--- src/rtl/control_unit_pkg.sv ---
// Shared RV32I decode constants: opcodes, funct fields, ALU op codes and
// the datapath select encodings used by the main decoder.
package control_unit_pkg;

    typedef enum logic [6:0] {
        OP_LOAD   = 7'b0000011,
        OP_IMM    = 7'b0010011,
        OP_AUIPC  = 7'b0010111,
        OP_STORE  = 7'b0100011,
        OP_REG    = 7'b0110011,
        OP_LUI    = 7'b0110111,
        OP_BRANCH = 7'b1100011,
        OP_JALR   = 7'b1100111,
        OP_JAL    = 7'b1101111
    } opcode_e;

    localparam logic [6:0] F7_BASE = 7'b0000000;
    localparam logic [6:0] F7_ALT  = 7'b0100000;

    localparam logic [2:0] F3_ADD_SUB = 3'b000;
    localparam logic [2:0] F3_SR      = 3'b101;
    localparam logic [2:0] F3_BEQ     = 3'b000;
    localparam logic [2:0] F3_BNE     = 3'b001;
    localparam logic [2:0] F3_BLT     = 3'b100;
    localparam logic [2:0] F3_BGE     = 3'b101;
    localparam logic [2:0] F3_BLTU    = 3'b110;
    localparam logic [2:0] F3_BGEU    = 3'b111;
    localparam logic [2:0] F3_LB      = 3'b000;
    localparam logic [2:0] F3_LH      = 3'b001;
    localparam logic [2:0] F3_LW      = 3'b010;
    localparam logic [2:0] F3_LBU     = 3'b100;
    localparam logic [2:0] F3_LHU     = 3'b101;
    localparam logic [2:0] F3_JALR    = 3'b000;

    // ALU operation = {instr[30], funct3}
    typedef enum logic [3:0] {
        ALU_ADD  = 4'b0000,
        ALU_SLL  = 4'b0001,
        ALU_SLT  = 4'b0010,
        ALU_SLTU = 4'b0011,
        ALU_XOR  = 4'b0100,
        ALU_SRL  = 4'b0101,
        ALU_OR   = 4'b0110,
        ALU_AND  = 4'b0111,
        ALU_SUB  = 4'b1000,
        ALU_SRA  = 4'b1101
    } alu_op_e;

    typedef enum logic [1:0] {
        WB_ALU  = 2'b00,
        WB_DMEM = 2'b01,
        WB_PC4  = 2'b10
    } wb_sel_e;

    // Format 11 is B or J depending on which of branch/jump is set
    typedef enum logic [1:0] {
        IMM_I  = 2'b00,
        IMM_S  = 2'b01,
        IMM_U  = 2'b10,
        IMM_BJ = 2'b11
    } imm_fmt_e;

    typedef enum logic [1:0] {
        RW_BYTE = 2'b00,
        RW_HALF = 2'b01,
        RW_WORD = 2'b10
    } rw_mode_e;

    typedef struct packed {
        logic       alu_pc_select;
        logic       alu_mux1_select;
        logic       alu_imm_select;
        logic [1:0] alu_mux2_select;
        logic [3:0] alu_op_select;
        logic [1:0] rf_w_select;
        logic       w_en_rf;
        logic       wr_en_dmem;
        logic [1:0] rw_mode;
        logic       branch;
        logic       jump;
    } ctrl_t;

endpackage

--- src/rtl/control_unit_if.sv ---
// Instruction-in / control-out bundle between the fetch stage and the decoder.
interface control_unit_if;
    logic [31:0] instr;
    logic        alu_pc_select;
    logic        alu_mux1_select;
    logic        alu_imm_select;
    logic [1:0]  alu_mux2_select;
    logic [3:0]  alu_op_select;
    logic [1:0]  rf_w_select;
    logic        w_en_rf;
    logic        w_en_pmem;
    logic        wr_en_dmem;
    logic [1:0]  rw_mode;
    logic        branch;
    logic        jump;

    modport master (
        output instr,
        input  alu_pc_select, alu_mux1_select, alu_imm_select, alu_mux2_select,
               alu_op_select, rf_w_select, w_en_rf, w_en_pmem, wr_en_dmem,
               rw_mode, branch, jump
    );

    modport slave (
        input  instr,
        output alu_pc_select, alu_mux1_select, alu_imm_select, alu_mux2_select,
               alu_op_select, rf_w_select, w_en_rf, w_en_pmem, wr_en_dmem,
               rw_mode, branch, jump
    );
endinterface

--- src/rtl/control_unit_decode.sv ---
// Purely combinational RV32I main decoder; any invalid opcode or funct
// combination collapses the whole control word to zero (NOP).
module control_decode
    import control_unit_pkg::*;
(
    input  logic [31:0] instr,
    output ctrl_t       ctrl
);

    logic [6:0] opcode;
    logic [2:0] funct3;
    logic [6:0] funct7;
    logic       valid;
    ctrl_t      c;
    logic       unused_fields;

    assign opcode = instr[6:0];
    assign funct3 = instr[14:12];
    assign funct7 = instr[31:25];
    // Register indices and immediate bits are consumed by the datapath, not here
    assign unused_fields = ^{instr[24:15], instr[11:7]};

    always_comb begin
        c     = '0;
        valid = 1'b1;
        case (opcode)
            OP_REG: begin
                valid = (funct7 == F7_BASE) ||
                        ((funct7 == F7_ALT) && ((funct3 == F3_ADD_SUB) || (funct3 == F3_SR)));
                c.alu_op_select = {instr[30], funct3};
                c.rf_w_select   = WB_ALU;
                c.w_en_rf       = 1'b1;
            end
            OP_IMM: begin
                // Only shift-right uses bit30 (SRAI); ADDI has no SUB form
                c.alu_op_select   = (funct3 == F3_SR) ? {instr[30], funct3} : {1'b0, funct3};
                c.alu_imm_select  = 1'b1;
                c.alu_mux2_select = IMM_I;
                c.rf_w_select     = WB_ALU;
                c.w_en_rf         = 1'b1;
            end
            OP_LOAD: begin
                valid = (funct3 == F3_LB) || (funct3 == F3_LH) || (funct3 == F3_LW) ||
                        (funct3 == F3_LBU) || (funct3 == F3_LHU);
                c.alu_op_select   = ALU_ADD;
                c.alu_imm_select  = 1'b1;
                c.alu_mux2_select = IMM_I;
                c.rf_w_select     = WB_DMEM;
                c.w_en_rf         = 1'b1;
                c.rw_mode         = funct3[1:0];
            end
            OP_STORE: begin
                valid = (funct3 == F3_LB) || (funct3 == F3_LH) || (funct3 == F3_LW);
                c.alu_op_select   = ALU_ADD;
                c.alu_imm_select  = 1'b1;
                c.alu_mux2_select = IMM_S;
                c.wr_en_dmem      = 1'b1;
                c.rw_mode         = funct3[1:0];
            end
            OP_BRANCH: begin
                c.branch          = 1'b1;
                c.alu_mux2_select = IMM_BJ;
                case (funct3)
                    F3_BEQ, F3_BNE:   c.alu_op_select = ALU_SUB;
                    F3_BLT, F3_BGE:   c.alu_op_select = ALU_SLT;
                    F3_BLTU, F3_BGEU: c.alu_op_select = ALU_SLTU;
                    default:          valid = 1'b0;
                endcase
            end
            OP_JAL: begin
                c.jump            = 1'b1;
                c.alu_op_select   = ALU_ADD;
                c.alu_mux2_select = IMM_BJ;
                c.rf_w_select     = WB_PC4;
                c.w_en_rf         = 1'b1;
            end
            OP_JALR: begin
                valid = (funct3 == F3_JALR);
                c.jump            = 1'b1;
                c.alu_op_select   = ALU_ADD;
                c.alu_imm_select  = 1'b1;
                c.alu_mux2_select = IMM_I;
                c.rf_w_select     = WB_PC4;
                c.w_en_rf         = 1'b1;
            end
            OP_LUI: begin
                c.alu_mux1_select = 1'b1;
                c.alu_imm_select  = 1'b1;
                c.alu_mux2_select = IMM_U;
                c.alu_op_select   = ALU_ADD;
                c.rf_w_select     = WB_ALU;
                c.w_en_rf         = 1'b1;
            end
            OP_AUIPC: begin
                c.alu_pc_select   = 1'b1;
                c.alu_imm_select  = 1'b1;
                c.alu_mux2_select = IMM_U;
                c.alu_op_select   = ALU_ADD;
                c.rf_w_select     = WB_ALU;
                c.w_en_rf         = 1'b1;
            end
            default: valid = 1'b0;
        endcase
        ctrl = valid ? c : '0;
    end

endmodule

--- src/rtl/control_unit.sv ---
// RV32I main decoder with a single output register; reset forces a NOP
// control word and the first decode appears one edge after release.
module control_unit
    import control_unit_pkg::*;
(
    input  logic         clk,
    input  logic         rst,
    control_unit_if.slave bus
);

    ctrl_t ctrl_d;
    ctrl_t ctrl_q;

    control_decode u_decode (
        .instr (bus.instr),
        .ctrl  (ctrl_d)
    );

    always_ff @(posedge clk) begin
        if (rst) begin
            ctrl_q <= '0;
        end else begin
            ctrl_q <= ctrl_d;
        end
    end

    assign bus.alu_pc_select   = ctrl_q.alu_pc_select;
    assign bus.alu_mux1_select = ctrl_q.alu_mux1_select;
    assign bus.alu_imm_select  = ctrl_q.alu_imm_select;
    assign bus.alu_mux2_select = ctrl_q.alu_mux2_select;
    assign bus.alu_op_select   = ctrl_q.alu_op_select;
    assign bus.rf_w_select     = ctrl_q.rf_w_select;
    assign bus.w_en_rf         = ctrl_q.w_en_rf;
    assign bus.wr_en_dmem      = ctrl_q.wr_en_dmem;
    assign bus.rw_mode         = ctrl_q.rw_mode;
    assign bus.branch          = ctrl_q.branch;
    assign bus.jump            = ctrl_q.jump;
    // Program memory is written only by the loader
    assign bus.w_en_pmem       = 1'b0;

endmodule

--- src/flat_wrapper.sv ---
// flat-port wrapper written by rule: the top's interface ports become plain ports
module control_unit_flat import control_unit_pkg::*;
  (clk, rst, bus_instr, bus_alu_pc_select, bus_alu_mux1_select, bus_alu_imm_select, bus_alu_mux2_select, bus_alu_op_select, bus_rf_w_select, bus_w_en_rf, bus_w_en_pmem, bus_wr_en_dmem, bus_rw_mode, bus_branch, bus_jump);
  control_unit_if bus_i ();
  input  logic clk;
  input  logic rst;
  input wire logic [$bits(bus_i.instr)-1:0] bus_instr;
  output wire logic [$bits(bus_i.alu_pc_select)-1:0] bus_alu_pc_select;
  output wire logic [$bits(bus_i.alu_mux1_select)-1:0] bus_alu_mux1_select;
  output wire logic [$bits(bus_i.alu_imm_select)-1:0] bus_alu_imm_select;
  output wire logic [$bits(bus_i.alu_mux2_select)-1:0] bus_alu_mux2_select;
  output wire logic [$bits(bus_i.alu_op_select)-1:0] bus_alu_op_select;
  output wire logic [$bits(bus_i.rf_w_select)-1:0] bus_rf_w_select;
  output wire logic [$bits(bus_i.w_en_rf)-1:0] bus_w_en_rf;
  output wire logic [$bits(bus_i.w_en_pmem)-1:0] bus_w_en_pmem;
  output wire logic [$bits(bus_i.wr_en_dmem)-1:0] bus_wr_en_dmem;
  output wire logic [$bits(bus_i.rw_mode)-1:0] bus_rw_mode;
  output wire logic [$bits(bus_i.branch)-1:0] bus_branch;
  output wire logic [$bits(bus_i.jump)-1:0] bus_jump;
  assign bus_i.instr = bus_instr;
  assign bus_alu_pc_select = bus_i.alu_pc_select;
  assign bus_alu_mux1_select = bus_i.alu_mux1_select;
  assign bus_alu_imm_select = bus_i.alu_imm_select;
  assign bus_alu_mux2_select = bus_i.alu_mux2_select;
  assign bus_alu_op_select = bus_i.alu_op_select;
  assign bus_rf_w_select = bus_i.rf_w_select;
  assign bus_w_en_rf = bus_i.w_en_rf;
  assign bus_w_en_pmem = bus_i.w_en_pmem;
  assign bus_wr_en_dmem = bus_i.wr_en_dmem;
  assign bus_rw_mode = bus_i.rw_mode;
  assign bus_branch = bus_i.branch;
  assign bus_jump = bus_i.jump;
  control_unit u_core (.clk(clk), .rst(rst), .bus(bus_i));
endmodule
--- config.mk ---
export PLATFORM = asap7
export DESIGN_NAME = control_unit_flat
export DESIGN_NICKNAME = d
export VERILOG_FILES = /design/src/rtl/control_unit_pkg.sv /design/src/rtl/control_unit_if.sv /design/src/rtl/control_unit_decode.sv /design/src/rtl/control_unit.sv /design/src/flat_wrapper.sv
export SDC_FILE = /design/constraint.sdc
export NUM_CORES = 1
export LEC_CHECK = 0
export ABC_AREA = 0
export BUFFER_PORTS_ARGS = -buffer_cell BUFx4_ASAP7_75t_R
export CORE_MARGIN = 3
export CORE_UTILIZATION = 35
export CORNER = TC
export CTS_CLUSTER_SIZE = 8
export DETAILED_ROUTE_END_ITERATION = 10
export MAX_ROUTING_LAYER = M5
export PLACE_DENSITY = 0.63
export SYNTH_ARGS = -nofsm -noshare
export SYNTH_HDL_FRONTEND = slang
export SYNTH_SLANG_ARGS = --single-unit
--- constraint.sdc ---
# times in ps, capacitances in fF
create_clock -name clk -period 670 [get_ports clk]
set_input_delay 201 -clock clk [delete_from_list [all_inputs] [get_ports clk]]
set_output_delay 201 -clock clk [all_outputs]
set_load 1 [all_outputs]
==> out/qor.yml, run 1 <==
drt:
  routed_wl_um: 303
  ant_nets: 0
  vias: 968
  drc: 0
  routedLengthm2_um: 91
  via_per_inst: 5.32
  dr_wl_m3_um: 138
  firstDrtPassIters: 3
  avgRoutedWirePerCell_um: 1.66
  m4_length_um: 52
  drtIter0Drc: 13
  routed.top_layer: "M5"
global_routing:
  grt_max_degree: 18
  overflow: 0
  grt_pass1_wl_um: 482
  track_usage: 0.0337
  grt_pass1_vias: 936
sta:
  finalHoldViolCount: 0
  min_period_over_period: 0.577
  worst_pin_slew_ps: 105
  tns_ps: 0
  rsz0062_at_grt: "false"
  final-setup-viol-count: 0
  slew_viol_final: 0
  setup_ws_ps: 284
  slew_headroom: 0.671
  period_needed_ps: 386
  fmax_mhz: 2590
worst_setup_path:
  crit_path_end_kind: "flip-flop"
  path_class: "primary input to flip-flop"
  critPathLaunchType: "primary input"
  cp_data_required_time_ps: 709
  critPathArrivalTime_ps: 426
  crit_fanout: 15
die:
  core_um2: 34.0
  rows: 21
  start_util: 0.375
  fp.dieH_um: 12.0
  ios: 52
  die_w_um: 12.0
  dieArea_um2: 145
synthesis:
  synthCells: 107
  ys_seq_elements: 17
  synthArstFlopShare: 0
  yosysSeqAreaShare: 0.389
  syn-cell-area_um2: 12.7
  synth_top_flop_cell: "DFFHQNx1"
  ys_warn_count: 1
  synth_area_per_cell_um2: 0.119
  synth_nets: 141
  synth.distinct_cells: 27
cts:
  postCtsSetupRepairBufs: 0
  cts_tree: "done"
  clock_sinks: 17
  cts.reportedPaths.clkPinSlew_ps: 28
  htreeDepth: 1
  ctsResizeCount: 0
  ctsHoldBuffers: 0
  numCtsBuffers: 3
  clockBufferDepth: 2
  clock-root-buffer: "BUFx2"
final_layout:
  syn_to_final_growth_pct: 35.2
  stdcell_area_um2: 17.2
  fin_util: 0.507
  diodes: 0
  drive_gt1_frac: 0.443
  fin_nets: 175
min_path:
  hp-class: "primary input to flip-flop"
power_and_ir_drop:
  p_per_area_nw_per_um2: 3090
  p_leak_nw: 16.9
  peakVddDrop_mv: 0.718
placement:
  post-place-ws_ps: 238
  gp_congestion: 0.500
  io_buffers: 35
  placed_area_um2: 16.9
  dp_hpwl_um: 267
outcome:
  outcome: "completed"
flow_run:
  cap_violations: 0
## per-stage QoR
stage               std cells  power (W)  hold slack (ps)
finish                    182  0.0000532              185
CTS                       182  0.0000535              184
detailed placement        178  0.0000397              236
floorplan                 107  0.0000363              204
global placement          178  0.0000396              237
global route              182  0.0000549              182
## cells in the mapped netlist, types with 2 or more instances
cell type	count	area [µm²]
INVx1	28	1.22
DFFHQNx1	17	4.96
AND3x1	14	1.22
OA211x2	7	0.816
AND4x2	6	0.700
OR3x1	4	0.350
AO32x1	3	0.350
BUFx2	3	0.219
AND2x2	2	0.175
AO21x1	2	0.175
AOI21x1	2	0.233
BUFx6f	2	0.292
NOR2x1	2	0.175
OA21x2	2	0.204
## power breakdown
part | leakage (nW) | total, W | internal (W) | switching, W
logic | 12.9 | 0.00000850 | 0.00000420 | 0.00000428
clock network | 0.273 | 0.0000149 | 0.00000609 | 0.00000877
registers | 3.72 | 0.0000299 | 0.0000298 | 0.00000000773
## per-layer routing
metal	global-route usage	up-vias
M6	-	0
M7	-	-
M2	0.0419	472
M4	0.0224	19
M5	0.0137	0
M3	0.0501	59
M1	-	418
## placed cells by master, fill, tap and decap left out, types with 2 or more instances in the layout
cell / Yosys / routed
AND2x2: 2 / 2
DFFHQNx1: 17 / 17
OR3x1: 4 / 4
OA21x2: 2 / 2
AND3x1: 14 / 14
AO32x1: 3 / 3
AO21x1: 2 / 2
INVx1: 28 / 28
OA211x2: 7 / 7
AND4x2: 6 / 6
NOR2x1: 2 / 2
BUFx4: 0 / 35
BUFx2: 3 / 4
AOI21x1: 2 / 2
## kinds of logic (layout without fill, tap and decap cells)
family                 after synthesis  in the layout  synth area share
AO/OA/AOI/OAI                       17             17             0.149
XOR/XNOR                             1              1            0.0137
buffers and inverters               35             68             0.148
flip-flops                          17             17             0.389
other                                1              1           0.00343
AND/OR/NAND/NOR                     36             36             0.297
## sequential cells by signal, indices dropped and copies added (netlist names)
register                    cells
u_core.bus.rf_w_select          2
u_core.bus.alu_op_select        4
u_core.bus.wr_en_dmem           1
u_core.bus.alu_imm_select       1
u_core.bus.alu_mux1_select      1
u_core.bus.rw_mode              2
u_core.bus.jump                 1
u_core.bus.alu_pc_select        1
u_core.bus.alu_mux2_select      2
u_core.bus.w_en_rf              1
u_core.bus.branch               1
## worst paths after layout
path,from,endpoint,cells past startpoint
worst min-delay path,bus_instr[5],u_core.bus.alu_mux1_select,2
worst max-delay path,bus_instr[4],u_core.bus.alu_imm_select,6
## area by class of cell
type / count / area [µm²]
Fill cell: 185 / 16.8
Multi-Input combinational cell: 54 / 5.86
Sequential cell: 17 / 4.96
Timing Repair Buffer: 35 / 3.57
Inverter: 29 / 1.28
Tap cell: 42 / 1.22
Clock buffer: 4 / 0.292
Tie cell: 1 / 0.0437
## critical path, cell delays in order
cell and delay [ps]:
BUFx4 25, INVx1 17, AND3x1 26, OA211x2 40, OR4x2 64, OA211x2 51
Note: power is estimated with default switching activity, not from simulation.
==> run 2: changes to the inputs <==
Settings changed: ABC_AREA 0 to 1, PLACE_DENSITY 0.63 to 0.6.
Clock period 670 ps to 360 ps, I/O delays scaled along.
==> run 2 against run 1 <==
Against the previous run:
- synthesized cell count rose by 22%
- count of clock-buffer cells in the layout did not move
- largest power group unchanged
- power rose by 91%
- worst hold slack got worse by 80 ps
- largest cell class unchanged
- critical path type unchanged
- die area rose by 15%
- sequential power rose by 86%
- sequential share of layout area fell by 5.6 points
- critical path depth rose by 4
==> out/qor.yml, run 2 <==
worst_setup_path:
  crit_fanout: 10  # -5
  cp_data_required_time_ps: 396  # -314 ps
  critPathArrivalTime_ps: 307  # -119 ps
  critPathLaunchType: "primary input"
  path_class: "primary input to flip-flop"
  crit_path_end_kind: "flip-flop"
synthesis:
  ys_warn_count: 1  # unchanged
  synthArstFlopShare: 0  # unchanged
  synthCells: 131  # +22%
  syn-cell-area_um2: 16.7  # +31%
  yosysSeqAreaShare: 0.298  # -0.0913
  synth.area.top_cells: "DFFHQNx1 (30%), NOR3x1 (12%), NOR2x2 (7.9%)"
  synth.top_cells.by_count: "INVx1 (28), DFFHQNx1 (17), NOR2x1 (13)"
  synth_top_area_cell: "DFFHQNx1"
  synth_nets: 165  # +17%
  ys_seq_elements: 17  # unchanged
  yosysMostFrequentCell: "INVx1"
  synth_top_flop_cell: "DFFHQNx1"
  synth_area_per_cell_um2: 0.127  # +6.7%
  synth_top_area_frac: 0.298  # -0.0913
  synth.distinct_cells: 29  # +7.4%
sta:
  slew_viol_final: 0  # unchanged
  period_needed_ps: 271
  final-setup-viol-count: 0  # unchanged
  fmax_mhz: 3690
  min_period_over_period: 0.753
  slew_headroom: 0.820  # +0.149
  rsz0062_at_grt: "false"
  tns_ps: 0  # unchanged
  worst_pin_slew_ps: 57.5  # -47.7 ps
  hold_ws_ps: 105  # -80.2 ps
  finalHoldViolCount: 0  # unchanged
die:
  start_util: 0.375  # about the same
  dieArea_um2: 166  # +15%
  core_um2: 44.4  # +31%
  die_w_um: 12.9  # +7.2%
  rows: 24  # +14%
  fp.dieH_um: 12.9  # +7.2%
  ios: 52  # unchanged
final_layout:
  largest_register_ffs: 4  # unchanged
  final_cell_mix: "BUFx4 (35), INVx1 (28), DFFHQNx1 (17)"
  fin_cells: 214  # +18%
  fillers: 240  # +30%
  syn_to_final_growth_pct: 28.4
  drive_gt1_frac: 0.410  # -0.0332
  fin_nets: 201  # +15%
  diodes: 0  # unchanged
  mostFrequentLayoutCell: "BUFx4"
power_and_ir_drop:
  p_per_area_nw_per_um2: 4750  # +54%
  peakVddDrop_mv: 0.815  # +14%
  p_leak_nw: 18.8  # +11%
  p_total_w: 0.000101  # +91%
min_path:
  hold_path_depth: 3  # +1
  hp-class: "primary input to flip-flop"
  worstHoldStart: "bus_instr[13]"
  hold-path-endpoint: "u_core.bus.rw_mode[1]"
placement:
  dp_cells: 210  # +18%
  gp_congestion: 0.493  # -1.4%
  dp_hpwl_um: 288  # +8.0%
  io_buffers: 35  # unchanged
global_routing:
  track_usage: 0.0296  # -0.00414
  grt_pass1_vias: 934  # -0.21%
  overflow: 0  # unchanged
  grt_pass1_wl_um: 475  # -1.5%
  grt_max_degree: 11  # -7
cts:
  clockBufferDepth: 2  # unchanged
  clock_sinks: 17  # unchanged
  htreeDepth: 1  # unchanged
  cts_tree: "done"
  numCtsBuffers: 3  # unchanged
  postCtsSetupRepairBufs: 0  # unchanged
  ctsResizeCount: 0  # unchanged
  ctsHoldBuffers: 0  # unchanged
  clock-root-buffer: "BUFx2"
  cts.reportedPaths.clkPinSlew_ps: 26  # -2 ps
drt:
  m4_length_um: 42  # -19%
  avgRoutedWirePerCell_um: 1.40  # -16%
  dr_wl_m3_um: 121  # -12%
  drtIter0Drc: 3  # -10
  firstDrtPassIters: 2  # -1
  vias: 943  # -2.6%
  drc: 0  # unchanged
  routedLengthm2_um: 115  # +26%
  routed_wl_um: 299  # -1.3%
  via_per_inst: 4.41  # -17%
  ant_nets: 0  # unchanged
flow_run:
  cap_violations: 0  # unchanged
outcome:
  outcome: "completed"
run 2: cells by family after synthesis:
| logic type | after synthesis | synth area share |
|---|---|---|
| buf+inv | 38 | 0.139 |
| simple gates | 60 | 0.458 |
| other cells | 1 | 0.00263 |
| flops | 17 | 0.298 |
| compound gates | 15 | 0.102 |
run 2: through the flow:
stage | util | instance area [µm²] | worst slack (ps)
after floorplan | - | 16.7 | 60.8
after global placement | 0.474 | 21.1 | 40.8
after detailed placement | 0.474 | 21.1 | 39.7
after CTS | 0.481 | 21.4 | 87.7
after global routing | 0.481 | 21.4 | 83.6
final | 0.481 | 21.4 | 88.9
run 2: worst max-delay path, cell delays in order:
cell     delay (ps)
BUFx4            25
INVx2             8
NOR2x1           14
NAND2x1          33
NOR3x1           22
NOR2x1           15
NAND2x1          11
OAI21x1          20
BUFx6f           31
NOR3x1           16
run 2: final cells by class:
cell class	instances	area, µm²	area share
clock buffers	4	0.292	0.0136
inverters	32	1.49	0.0696
multi-input cells	75	9.33	0.437
flip-flops and latches	17	4.96	0.232
well taps	48	1.40	0.0655
tie cells	1	0.0437	0.00205
repair buffers	37	3.86	0.181
run 2: worst max-delay path by stage:
stage	cells past startpoint	start	to
2_1_floorplan	10	bus_instr[13]	u_core.bus.alu_imm_select
3_3_place_gp	9	bus_instr[4]	u_core.bus.alu_imm_select
4_1_cts	10	bus_instr[2]	u_core.bus.alu_mux1_select
6_report	10	bus_instr[2]	u_core.bus.alu_mux1_select
3_5_place_dp	9	bus_instr[4]	u_core.bus.alu_imm_select
5_1_grt	10	bus_instr[2]	u_core.bus.alu_mux1_select
run 2: metal layers:
metal / part of all wire / up-vias / global-route usage
M1: - / 460 / -
M2: 0.38 / 432 / 0.0441
M3: 0.40 / 37 / 0.0403
M4: 0.14 / 14 / 0.0158
M5: 0.067 / 0 / 0.0122
M6: 0 / 0 / -
M7: 0 / - / -
run 2: power breakdown:
part / switching, W / internal (W)
combinational: 0.0000112 / 0.00000829
clock: 0.0000151 / 0.0000113
sequential: 0.00000000726 / 0.0000555
==> run 3: changes to the inputs <==
Settings changed: PLACE_DENSITY 0.6 to 0.63.
Clock period 360 ps to 230 ps, I/O delays scaled along.
==> run 3 against run 2 <==
Against the previous run:
- die area is the same
- power grew 79%
- global-route usage grew 0.35 points
- non-clock buffer count grew 27
- core utilization grew 5.8 points
- design area grew 12%
- final cell count grew 13%
- critical endpoint is now u_core.bus.rw_mode[1]
- first-iteration DRC count grew to 8.3 times the previous value
- via count grew 16%
- routed wire length grew 9.4%
- worst hold slack lost 31 ps
- count of clock-buffer cells in the layout is the same
==> out/qor.yml, run 3 (same netlist as run 2, synthesis figures left out) <==
die:
  rows: 24  # unchanged
  start_util: 0.375  # unchanged
  core_um2: 44.4  # unchanged
  dieArea_um2: 166  # unchanged
  ios: 52  # unchanged
  die_w_um: 12.9  # unchanged
  fp.dieH_um: 12.9  # unchanged
final_layout:
  syn_to_final_growth_pct: 43.8
  fin_nets: 228  # +13%
  mostFrequentLayoutCell: "BUFx4"
  fin_cells: 241  # +13%
  stdcell_area_um2: 23.9  # +12%
  final_cell_mix: "BUFx4 (35), INVx1 (27), BUFx3 (27)"
  final-seq-area_um2: 4.96  # unchanged
  drive_gt1_frac: 0.497  # +0.0878
  diodes: 0  # unchanged
  multiInputGateArea_um2: 9.33  # unchanged
  fillers: 248  # +3.3%
  largest_register_ffs: 4  # unchanged
drt:
  drtIter0Drc: 25  # +22
  via_per_inst: 4.55  # +3.3%
  drc: 0  # unchanged
  firstDrtPassIters: 2  # unchanged
  ant_nets: 0  # unchanged
  vias: 1097  # +16%
  avgRoutedWirePerCell_um: 1.36  # -2.9%
  routed_wl_um: 327  # +9.4%
cts:
  clockBufferDepth: 2  # unchanged
  cts.reportedPaths.clkPinSlew_ps: 29  # +3 ps
  numCtsBuffers: 3  # unchanged
  ctsResizeCount: 0  # unchanged
  cts_tree: "done"
  clock-root-buffer: "BUFx2"
  clock_sinks: 17  # unchanged
  ctsHoldBuffers: 0  # unchanged
  postCtsSetupRepairBufs: 0  # unchanged
  htreeDepth: 1  # unchanged
sta:
  final-setup-viol-count: 0  # unchanged
  slew_viol_final: 0  # unchanged
  worst_pin_slew_ps: 45.1  # -12.4 ps
  min_period_over_period: 0.966
  slew_headroom: 0.859  # +0.0388
  fmax_mhz: 4500
  rsz0062_at_grt: "true"
  finalHoldViolCount: 0  # unchanged
  tns_ps: 0  # unchanged
  period_needed_ps: 222
flow_run:
  cap_violations: 0  # unchanged
worst_setup_path:
  crit_path_end_kind: "flip-flop"
  critPathLaunchType: "primary input"
  cp_data_required_time_ps: 269  # -127 ps
  critPathArrivalTime_ps: 261  # -46 ps
  path_class: "primary input to flip-flop"
  crit_fanout: 7  # -3
power_and_ir_drop:
  power_frac_comb: 0.208  # +0.016
  p_per_area_nw_per_um2: 7610  # +60%
  clkPwrFrac: 0.315  # +0.054
  p_total_w: 0.000182  # +79%
  power.share.switching: 0.247  # -0.0121
  p_leak_nw: 23.2  # +24%
  p_switching_w: 0.0000451  # +71%
  p_seq_frac: 0.477  # -0.070
  p_int_w: 0.000137  # +82%
  peakVddDrop_mv: 1.48  # +81%
global_routing:
  grt_pass1_wl_um: 544  # +15%
  overflow: 0  # unchanged
  grt_pass1_vias: 1159  # +24%
  grt_max_degree: 12  # +1
  track_usage: 0.0331  # +0.00349
placement:
  dp_hpwl_um: 318  # +10%
  io_buffers: 35  # unchanged
  placed_area_um2: 23.5  # +12%
  dp_cells: 237  # +13%
  gp_congestion: 0.493  # about the same
min_path:
  hp-class: "primary input to flip-flop"
outcome:
  outcome: "completed"
run 3: area by class of cell:
class                      instances  area share
multi-input combinational         75       0.390
tap                               48      0.0585
tie                                1     0.00183
inverter                          32      0.0652
timing repair buffer              64       0.260
sequential                        17       0.207
clock buffer                       4      0.0177
run 3: worst paths after layout:
| path | startpoint | end | slack, ps | cells after the start |
|---|---|---|---|---|
| setup / recovery | bus_instr[1] | u_core.bus.rw_mode[1] | 8 | 9 |
| hold / removal | bus_instr[13] | u_core.bus.rw_mode[1] | 74 | 4 |
run 3: per-stage QoR:
step,utilization,hold WS (ps),worst slack [ps]
global placement,0.529,126,-40.2
detailed placement,0.529,127,-43.6
global route,0.539,73.6,-0.0338
finish,0.539,74.2,7.78
floorplan,-,90.5,-24.4
CTS,0.539,73.7,6.63
run 3: metal layers:
metal | vias to the layer above | share of wire | global-route usage | wire length [µm]
M3 | 39 | 0.49 | 0.0538 | 161
M1 | 514 | - | - | -
M6 | 0 | 0 | - | 0
M4 | 17 | 0.16 | 0.0196 | 52
M2 | 527 | 0.29 | 0.0379 | 94
M7 | - | 0 | - | 0
M5 | 0 | 0.058 | 0.0134 | 19
run 3: power groups by stage:
stage	Clock (W)	Combinational, W	Sequential (W)
global placement	0	0.0000377	0.0000907
finish	0.0000574	0.0000378	0.0000869
detailed placement	0	0.0000382	0.0000907
CTS	0.0000583	0.0000382	0.0000869
global route	0.0000613	0.0000396	0.0000868
floorplan	0	0.0000226	0.0000907
run 3: critical path, cell delays in order:
cell and delay, ps:
BUFx4 22, AND2x4 23, NAND2x2 25, NOR2x1 19, NAND3x1 19, NAND2x1 12
OAI21x1 18, BUFx3 34, NOR3x1 16
